--- config.mk ---
export PLATFORM = ihp-sg13g2
export DESIGN_NAME = ram_port_arbiter
export DESIGN_NICKNAME = d
export VERILOG_FILES = /design/src/rtl/ram_port_arbiter_pkg.sv /design/src/rtl/arb_id_fifo.sv /design/src/rtl/ram_port_arbiter.sv
export SDC_FILE = /design/constraint.sdc
export NUM_CORES = 1
export LEC_CHECK = 0
export BUFFER_PORTS_ARGS = -buffer_cell sg13g2_buf_2
export CAP_MARGIN = 15
export CORE_MARGIN = 35
export CORE_UTILIZATION = 39
export CTS_CLUSTER_DIAMETER = 100
export CTS_CLUSTER_SIZE = 6
export DETAILED_ROUTE_END_ITERATION = 10
export GPL_TIMING_DRIVEN = 0
export PLACE_DENSITY = 0.9
export SYNTH_ARGS = -nofsm -noshare
export SYNTH_HDL_FRONTEND = slang
export SYNTH_HIERARCHICAL = 1
export SYNTH_SLANG_ARGS = --single-unit
--- constraint.sdc ---
create_clock -name clk_sys_i -period 4.68 [get_ports clk_sys_i]
set_clock_uncertainty 0.15 [all_clocks]
set_input_delay 0.468 -clock clk_sys_i [delete_from_list [all_inputs] [get_ports clk_sys_i]]
set_output_delay 0.468 -clock clk_sys_i [all_outputs]
set_load 0.02 [all_outputs]
--- src/rtl/ram_port_arbiter_pkg.sv ---
// Shared types for the two-requester RAM port arbiter and its in-order ID FIFO.
package ram_port_arbiter_pkg;

    localparam int NUM_REQ = 2;

    typedef enum logic [0:0] {
        REQ_LOADER = 1'b0,
        REQ_CORE   = 1'b1
    } req_id_e;

    typedef struct packed {
        logic        we;
        logic [3:0]  be;
        logic [31:0] addr;
        logic [31:0] wdata;
    } req_bundle_t;

    // A depth-1 FIFO still needs a one-bit pointer to stay legal.
    function automatic int ptr_width(input int depth);
        return (depth > 1) ? $clog2(depth) : 1;
    endfunction

endpackage

--- src/rtl/arb_id_fifo.sv ---
// In-order FIFO of requester IDs; zero-latency head, pointers wrap modulo DEPTH.
// Backpressure: a push is taken when not full, or when full and a pop lands in the same cycle.
module arb_id_fifo
    import ram_port_arbiter_pkg::*;
#(
    parameter  int DEPTH = 2,
    parameter  int WIDTH = 1,
    localparam int CW    = $clog2(DEPTH + 1)
) (
    input  logic             clk,
    input  logic             rst,
    input  logic             push,
    input  logic [WIDTH-1:0] push_dat,
    input  logic             pop,
    output logic [WIDTH-1:0] head_dat,
    output logic             empty,
    output logic [CW-1:0]    count
);

    localparam int PW = ptr_width(DEPTH);

    logic [WIDTH-1:0] mem_q [DEPTH];
    logic [PW-1:0]    rd_ptr_q;
    logic [PW-1:0]    wr_ptr_q;
    logic [CW-1:0]    count_q;
    logic             pop_ok;
    logic             push_ok;

    function automatic logic [PW-1:0] ptr_inc(input logic [PW-1:0] p);
        return (int'(p) == DEPTH - 1) ? '0 : p + PW'(1);
    endfunction

    assign empty    = (count_q == '0);
    assign count    = count_q;
    assign head_dat = mem_q[rd_ptr_q];
    assign pop_ok   = pop & ~empty;
    assign push_ok  = push & ((int'(count_q) < DEPTH) | pop_ok);

    always_ff @(posedge clk) begin
        if (push_ok) begin
            mem_q[wr_ptr_q] <= push_dat;
        end
    end

    always_ff @(posedge clk or posedge rst) begin
        if (rst) begin
            rd_ptr_q <= '0;
            wr_ptr_q <= '0;
            count_q  <= '0;
        end else begin
            if (push_ok) begin
                wr_ptr_q <= ptr_inc(wr_ptr_q);
            end
            if (pop_ok) begin
                rd_ptr_q <= ptr_inc(rd_ptr_q);
            end
            if (push_ok && !pop_ok) begin
                count_q <= count_q + CW'(1);
            end else if (pop_ok && !push_ok) begin
                count_q <= count_q - CW'(1);
            end
        end
    end

endmodule

--- src/rtl/ram_port_arbiter.sv ---
// Round-robin arbiter of SPI loader and core onto one RAM port; grant and response are same-cycle.
// Backpressure: selection locks while the memory withholds mem_gnt_i; issue stalls at MAX_OUTST outstanding.
module ram_port_arbiter
    import ram_port_arbiter_pkg::*;
#(
    parameter int MAX_OUTST = 2
) (
    input  logic        clk_sys_i,
    input  logic        rst_sys_i,
    input  logic [1:0]  req_i,
    input  logic [1:0]  we_i,
    input  logic [7:0]  be_i,
    input  logic [63:0] addr_i,
    input  logic [63:0] wdata_i,
    input  logic        load_mode_i,
    output logic [1:0]  gnt_o,
    output logic [1:0]  rvalid_o,
    output logic [31:0] rdata_o,
    output logic        mem_req_o,
    output logic        mem_we_o,
    output logic [3:0]  mem_be_o,
    output logic [31:0] mem_addr_o,
    output logic [31:0] mem_wdata_o,
    input  logic        mem_gnt_i,
    input  logic        mem_rvalid_i,
    input  logic [31:0] mem_rdata_i,
    output logic        proto_err_o
);

    localparam int CW = $clog2(MAX_OUTST + 1);

    req_bundle_t        bundle [NUM_REQ];
    logic [NUM_REQ-1:0] elig;
    req_id_e            sel;
    req_id_e            last_q;
    req_id_e            lock_sel_q;
    logic               locked_q;
    logic               proto_err_q;
    logic               fifo_empty;
    logic [CW-1:0]      fifo_count;
    logic [0:0]         head_dat;
    logic               pop;
    logic               space;
    logic               req_int;
    logic               hs;

    always_comb begin
        for (int i = 0; i < NUM_REQ; i++) begin
            bundle[i].we    = we_i[i];
            bundle[i].be    = be_i[i*4 +: 4];
            bundle[i].addr  = addr_i[i*32 +: 32];
            bundle[i].wdata = wdata_i[i*32 +: 32];
        end
    end

    assign elig = req_i & {~load_mode_i, 1'b1};

    always_comb begin
        sel = REQ_LOADER;
        if (locked_q) begin
            sel = lock_sel_q;
        end else if (&elig) begin
            sel = (last_q == REQ_LOADER) ? REQ_CORE : REQ_LOADER;
        end else if (elig[1]) begin
            sel = REQ_CORE;
        end
    end

    // A response retiring this cycle frees its slot for a same-cycle issue.
    assign pop     = mem_rvalid_i & ~fifo_empty & ~rst_sys_i;
    assign space   = (int'(fifo_count) < MAX_OUTST) | pop;
    assign req_int = (locked_q ? req_i[lock_sel_q] : |elig) & space & ~rst_sys_i;
    assign hs      = req_int & mem_gnt_i;

    always_ff @(posedge clk_sys_i or posedge rst_sys_i) begin
        if (rst_sys_i) begin
            locked_q    <= 1'b0;
            lock_sel_q  <= REQ_LOADER;
            last_q      <= REQ_CORE;
            proto_err_q <= 1'b0;
        end else begin
            locked_q <= req_int & ~mem_gnt_i;
            if (req_int && !mem_gnt_i) begin
                lock_sel_q <= sel;
            end
            if (hs) begin
                last_q <= sel;
            end
            if (mem_rvalid_i && fifo_empty) begin
                proto_err_q <= 1'b1;
            end
        end
    end

    arb_id_fifo #(
        .DEPTH (MAX_OUTST),
        .WIDTH (1)
    ) u_id_fifo (
        .clk      (clk_sys_i),
        .rst      (rst_sys_i),
        .push     (hs),
        .push_dat (sel),
        .pop      (pop),
        .head_dat (head_dat),
        .empty    (fifo_empty),
        .count    (fifo_count)
    );

    assign mem_req_o   = req_int;
    assign mem_we_o    = bundle[sel].we & ~rst_sys_i;
    assign mem_be_o    = rst_sys_i ? '0 : bundle[sel].be;
    assign mem_addr_o  = rst_sys_i ? '0 : bundle[sel].addr;
    assign mem_wdata_o = rst_sys_i ? '0 : bundle[sel].wdata;

    assign gnt_o[0]    = hs & (sel == REQ_LOADER);
    assign gnt_o[1]    = hs & (sel == REQ_CORE);
    assign rvalid_o[0] = pop & (head_dat == 1'b0);
    assign rvalid_o[1] = pop & (head_dat == 1'b1);
    assign rdata_o     = (mem_rvalid_i && !rst_sys_i) ? mem_rdata_i : '0;
    assign proto_err_o = proto_err_q;

endmodule

==> results of run 1 <==
layout make-up:
| cell class | count | area (sq um) | area share [%] |
|---|---|---|---|
| Tie cell | 2 | 14.52 | 0.2257 |
| Inverter | 5 | 27.22 | 0.4231 |
| Buffer | 44 | 342.9 | 5.331 |
| Sequential cell | 10 | 489.9 | 7.616 |
| Timing Repair Buffer | 324 | 2865 | 44.54 |
| Multi-Input combinational cell | 282 | 2649 | 41.18 |
| Clock buffer | 3 | 43.55 | 0.6770 |
power groups by stage:
stage | clock, mW | combinational [mW] | sequential (mW)
final | 0.0425 | 0.365 | 0.171
after global routing | 0.0461 | 0.390 | 0.173
after CTS | 0.0431 | 0.361 | 0.171
after detailed placement | 0 | 0.360 | 0.172
after global placement | 0 | 0.330 | 0.175
after floorplan | 0 | 0.195 | 0.172
cell usage in the layout, fill, tap and decap left out:
cell type  instances
a21o_1             1
a21oi_1           70
a221oi_1           3
and2_1            36
and3_1             1
buf_1             78
buf_2            288
buf_4              5
dfrbpq_1          10
inv_1              5
mux2_1             7
nand2_1            5
nand2b_1           3
nand2b_2           1
nand3_1           71
nand3b_1           1
nor2_1             4
nor2b_1            3
o21ai_1           73
or2_1              1
tiehi              2
xnor2_1            1
xor2_1             1
per-layer routing:
metal   part of all wire (%)  wire [microns]  up-vias  track usage (%)
Metal5                     0               0        -                0
Metal4                   4.3            1000        0           0.1994
Metal3                    50           11650      197            18.73
Metal2                    46           10870     1714            25.26
Metal1                     -               -     1892                -
synthesized netlist by cell type (all sizes together):
cell / instances / area (sq um)
a21o: 1 / 12.70
a21oi: 70 / 635.0
a221oi: 3 / 43.55
and2: 36 / 326.6
and3: 1 / 12.70
buf: 44 / 342.9
dfrbpq: 10 / 489.9
inv: 5 / 27.22
mux2: 7 / 127.0
nand2: 5 / 36.29
nand2b: 4 / 41.73
nand3: 71 / 644.1
nand3b: 1 / 12.70
nor2: 4 / 29.03
nor2b: 3 / 27.22
o21ai: 73 / 662.3
or2: 1 / 9.072
tiehi: 1 / 7.258
xnor2: 1 / 14.52
xor2: 1 / 14.52
through the flow:
step | utilization (%) | total power, mW
floorplan | - | 0.3668
global placement | 71.00 | 0.5053
detailed placement | 74.39 | 0.5321
CTS | 74.89 | 0.5755
global route | 74.98 | 0.6096
finish | 74.98 | 0.5782
flip-flops by register name (all words and copies together), names as in the netlist:
register            cells
u_id_fifo/mem_q         2
u_id_fifo/wr_ptr_q      1
locked_q                1
lock_sel_q              1
proto_err_o             1
u_id_fifo/rd_ptr_q      1
last_q                  1
u_id_fifo/count         2
kinds of logic (layout without fill, tap and decap cells):
family          after synthesis  in the layout  share of synthesized area, %
simple gates                126            126                         32.40
buf+inv                      49            376                         10.53
other cells                   1              2                        0.2064
xor+xnor                      2              2                        0.8256
flops                        10             10                         13.93
compound gates              147            147                         38.49
mux                           7              7                         3.612
path summary, 6_finish.rpt:
path,start,to,slack [ns],cells after the start
worst min-delay path,u_id_fifo/rd_ptr_q,u_id_fifo/rd_ptr_q,0.14,1
max in group asynchronous,rst_sys_i,locked_q,3.60,4
worst max register to register,u_id_fifo/count[1],u_id_fifo/count[0],2.90,8
worst min register to register,u_id_fifo/rd_ptr_q,u_id_fifo/rd_ptr_q,0.14,1
min in group asynchronous,rst_sys_i,u_id_fifo/wr_ptr_q,0.44,2
worst max-delay path,load_mode_i,mem_wdata_o[19],2.24,11
==> metrics, run 1 <==
final hold viol count 0; max_slew headroom 86.98%; die area 27210 sq um; YS warnings 4; Data required, critical path 4.06 ns; sequential area share after synthesis 13.93%; row count 24; clock power share 7.3%; combinational power share 63.1%; global-route usage over all layers 10.88%; Die Y 165.0 microns; CTS tree done; Clock Path Buffers 2; fin worst setup slack 2.244 ns; Max VDD drop 1124 uV; placed cell areas 6381 sq um; Distinct cells, synth 23; share of cells above drive strength 1 43.88%; total of max-cap violations 0; pins over their fanout limit 0; Initial Util 40.99%; DRC violations left 0; num ports 284; drt total wl 23510 microns; vias in the first global route 3528; design area 6432 sq um; H-Tree Depth 1; status finished, final reports clean; Int Power 0.3431 mW; Non-Filler Instances 670; CP Launch Type input pin; Crit path max-delay family buffers and inverters; core box area 8578 sq um; P_leak 182.4 nW; slowest stage cell, crit path buf_1; Clock Latency Late Sink 0.17 ns; initial drt markers 484; routed length per instance 35.09 microns; Final Net Count 849; Clock transition at path regs 0.04 ns; initial antenna violation count 0; CP Capture Type primary output; total power divided by cell area 89.90 nW/um^2; largest net degree at the start of global routing 11; Reg power frac 29.6%; Mapped Area 3516 sq um; TritonCTS buffer count 3; syn avg cell area 10.28 sq um; minimum clock period 2.436 ns; dpl ws 2.279 ns; #FFs+latches synth 10; Final Slew Violations 0; setup violators final 0; switching share of power 40.63%; Gates resized, CTS repair 0; Via Count 3803; grt ovf 0; CTS Hold Buffers Added 0; first-pass GRT wire length 30530 microns; DP Cell Count 666; Critical Path AT 1.82 ns; tap cell instance count 0; worst hold slack 0.1410 ns; TNS Setup 0 ns; P&R area growth vs syn 82.92%; DP HPWL 21360 microns; delay of the slowest cell on the worst path 0.18 ns; worst slew pin tran 0.3266 ns; Tcrit/Tclk final 52.06%; FMAX 410.4 MHz; DIE WIDTH 165.0 microns; CTS root buffer buf_4; RSZ-0062 raised after global routing no; postcts setup bufs 0; DR pass1 iterations 4; crit path cell chain buf_2 > nor2_1 > and3_1 > buf_2 > buf_4 > buf_1 > buf_2 > buf_1 > o21ai_1 > a21oi_1 > buf_2; PortBufs 283; Hold Crit Class reg -> reg; Cells after Synth 342; crit path kind in -> out; antenna-violating nets left 0; via density per instance 5.676; Fill cells 445; Crit path buffers/inverters 7; antenna cells 0; CP most frequent cell buf_2; net switching power 0.2350 mW; largest fanout on the critical path 8; placer congestion estimate 0.6989; clock sinks 10
Note: power is estimated with default switching activity, not from simulation.
==> run 2, diff against run 1 <==
--- a/config.mk
+++ b/config.mk
@@ -8,12 +8,12 @@
 export BUFFER_PORTS_ARGS = -buffer_cell sg13g2_buf_2
 export CAP_MARGIN = 15
 export CORE_MARGIN = 35
-export CORE_UTILIZATION = 39
+export CORE_UTILIZATION = 36
 export CTS_CLUSTER_DIAMETER = 100
 export CTS_CLUSTER_SIZE = 6
 export DETAILED_ROUTE_END_ITERATION = 10
 export GPL_TIMING_DRIVEN = 0
-export PLACE_DENSITY = 0.9
+export PLACE_DENSITY = 0.84
 export SYNTH_ARGS = -nofsm -noshare
 export SYNTH_HDL_FRONTEND = slang
 export SYNTH_HIERARCHICAL = 1
==> constraint.sdc (replaced) <==
create_clock -name clk_sys_i -period 2.4 [get_ports clk_sys_i]
set_clock_uncertainty 0.15 [all_clocks]
set_input_delay 0.24 -clock clk_sys_i [delete_from_list [all_inputs] [get_ports clk_sys_i]]
set_output_delay 0.24 -clock clk_sys_i [all_outputs]
set_load 0.02 [all_outputs]
==> metrics, run 2 (synthesis results as in run 1) <==
Clock transition at path regs 0.04 ns (about the same); commonest non-fill, non-tap cells in the layout buf_2 (288), buf_1 (79), o21ai_1 (73); combinational power share 63.0% (about the same); initial antenna violation count 0 (unchanged); Reg power frac 29.9% (+0.3 points); Crit path buffers/inverters 6 (-1); Die Y 168.8 microns (+2.3%); Final Slew Violations 0 (unchanged); Crit path max-delay family buffers and inverters; DP HPWL 21010 microns (-1.7%); routed length per instance 34.54 microns (-1.6%); status finished, final reports clean; final hold viol count 0 (unchanged); die area 28500 sq um (+4.8%); P_leak 221.7 nW (+22%); flop-to-flop setup slack 0.71 ns (-2.19 ns); crit path kind reg -> out; post-layout util 69.25% (-5.7 points); GRT Metal2 Usage 23.38% (-1.9 points); Final Net Count 850 (+0.12%); commonest non-fill, non-tap cell in the layout buf_2; hold wc startpoint mem_rvalid_i; vias in the first global route 3489 (-1.1%); tap cell instance count 0 (unchanged); FF-to-FF Start u_id_fifo/count[1]; first-pass GRT wire length 30480 microns (-0.17%); placer congestion estimate 0.6736 (-3.6%); Hold Crit Class in -> reg; drt total wl 23180 microns (-1.4%); max_slew headroom 92.30% (+5.3 points); Int Power 0.6693 mW (+95%); CTS root buffer buf_4; Clock Path Buffers 2 (unchanged); crit path cell chain nor2_1 > and3_1 > buf_2 > buf_4 > buf_1 > buf_2 > buf_1 > o21ai_1 > a21oi_1 > buf_2; num ports 284 (unchanged); CP Capture Type primary output; CTS tree done; core box area 9299 sq um (+8.4%); delay of the slowest cell on the worst path 0.19 ns (about the same); worst slew pin tran 0.1930 ns (-0.1336 ns); net switching power 0.4470 mW (+90%); Tcrit/Tclk final 85.30%; DR pass1 iterations 5 (+1); Metal4 Use GR 0% (-0.20 points); DIE WIDTH 168.8 microns (+2.3%); clock power share 7.1% (-0.2 points); RSZ-0062 raised after global routing no; slowest stage cell, crit path dfrbpq_1; switching share of power 40.03% (-0.60 points); minimum clock period 2.047 ns; setup violators final 0 (unchanged); via density per instance 5.602 (-1.3%); initial drt markers 329 (-32%); row count 25 (+4.2%); global-route usage over all layers 10.08% (-0.80 points); grt ovf 0 (unchanged); clock sinks 10 (unchanged); Via Count 3759 (-1.2%); Initial Util 37.81% (-3.2 points); Data required, critical path 2.01 ns (-2.05 ns); Max VDD drop 2806 uV (+150%); GR Util Metal3 17.51% (-1.2 points); Gates resized, CTS repair 0 (unchanged); antenna-violating nets left 0 (unchanged); Clock Latency Late Sink 0.16 ns (about the same); R2R Path End u_id_fifo/count[0]; largest net degree at the start of global routing 9 (-2); share of cells above drive strength 1 43.82% (-0.065 points); hold path cells 2 (+1); GRT Max-Usage Layer Metal2; CP Launch Type flip-flop; H-Tree Depth 1 (unchanged); FMAX 488.5 MHz; Hold Path End proto_err_o; pins over their fanout limit 0 (unchanged); antenna cells 0 (unchanged); Critical Path AT 1.66 ns (-0.16 ns); CTS Hold Buffers Added 0 (unchanged); WP depth 10 (-1); total of max-cap violations 0 (unchanged); DRC violations left 0 (unchanged); worst hold slack 0.1231 ns (-0.01784 ns); total power divided by cell area 173.4 nW/um^2 (+93%); PortBufs 283 (unchanged); postcts setup bufs 0 (unchanged); P&R area growth vs syn 83.13%; largest fanout on the critical path 8 (unchanged); CP most frequent cell buf_2; worst r2r path cells 9 (+1); TNS Setup 0 ns (unchanged); TritonCTS buffer count 3 (unchanged)
## run 2: cell types whose count changed in the layout (fill, tap and decap cells not counted), sizes merged
cell and delta:
buf +1
## run 2: per-stage QoR
step                      std cells  cell area, sq um  setup slack, ns  total power [mW]
final                           671              6439           0.3528             1.116
after global routing            671              6439           0.2649             1.184
after CTS                       671              6439           0.3655             1.118
after detailed placement        668              6396           0.4310             1.038
after global placement          626              6091           0.5814            0.9859
after floorplan                 343              3524           0.8599            0.7152
## run 2: per-layer routing
layer   routed length [microns]  vias up  share of wire (%)
Metal5                       63        -               0.27
Metal4                      969        4                4.2
Metal3                    11330      190                 49
Metal2                    10810     1680                 47
Metal1                        -     1885                  -
## run 2: power by group through the flow
stage / sequential (mW) / clock (mW) / combinational, mW
final: 0.334 / 0.0789 / 0.704
after global placement: 0.342 / 0 / 0.644
after floorplan: 0.335 / 0 / 0.380
after global routing: 0.339 / 0.0890 / 0.756
after CTS: 0.334 / 0.0814 / 0.703
after detailed placement: 0.337 / 0 / 0.700
## run 2: area by class of cell
class,instances,area [sq um]
Inverter,5,27.22
Buffer,44,342.9
Multi-Input combinational cell,282,2649
Clock buffer,3,43.55
Fill cell,536,2859
Timing Repair Buffer,325,2872
Sequential cell,10,489.9
Tie cell,2,14.52
## run 2: worst register-to-register path, stage delays in order (launching register included)
cell	delay, ns
dfrbpq_1	0.19
buf_1	0.16
nor2_1	0.12
nand2b_1	0.13
a221oi_1	0.16
buf_1	0.16
buf_1	0.17
nand2b_1	0.10
mux2_1	0.13
mux2_1	0.11
## run 2: worst max-delay path by stage
stage | startpoint | end
final | locked_q | mem_wdata_o[15]
after global routing | locked_q | mem_wdata_o[12]
after CTS | locked_q | mem_wdata_o[15]
after detailed placement | load_mode_i | mem_wdata_o[15]
after global placement | rst_sys_i | gnt_o[0]
after floorplan | locked_q | u_id_fifo/count[0]
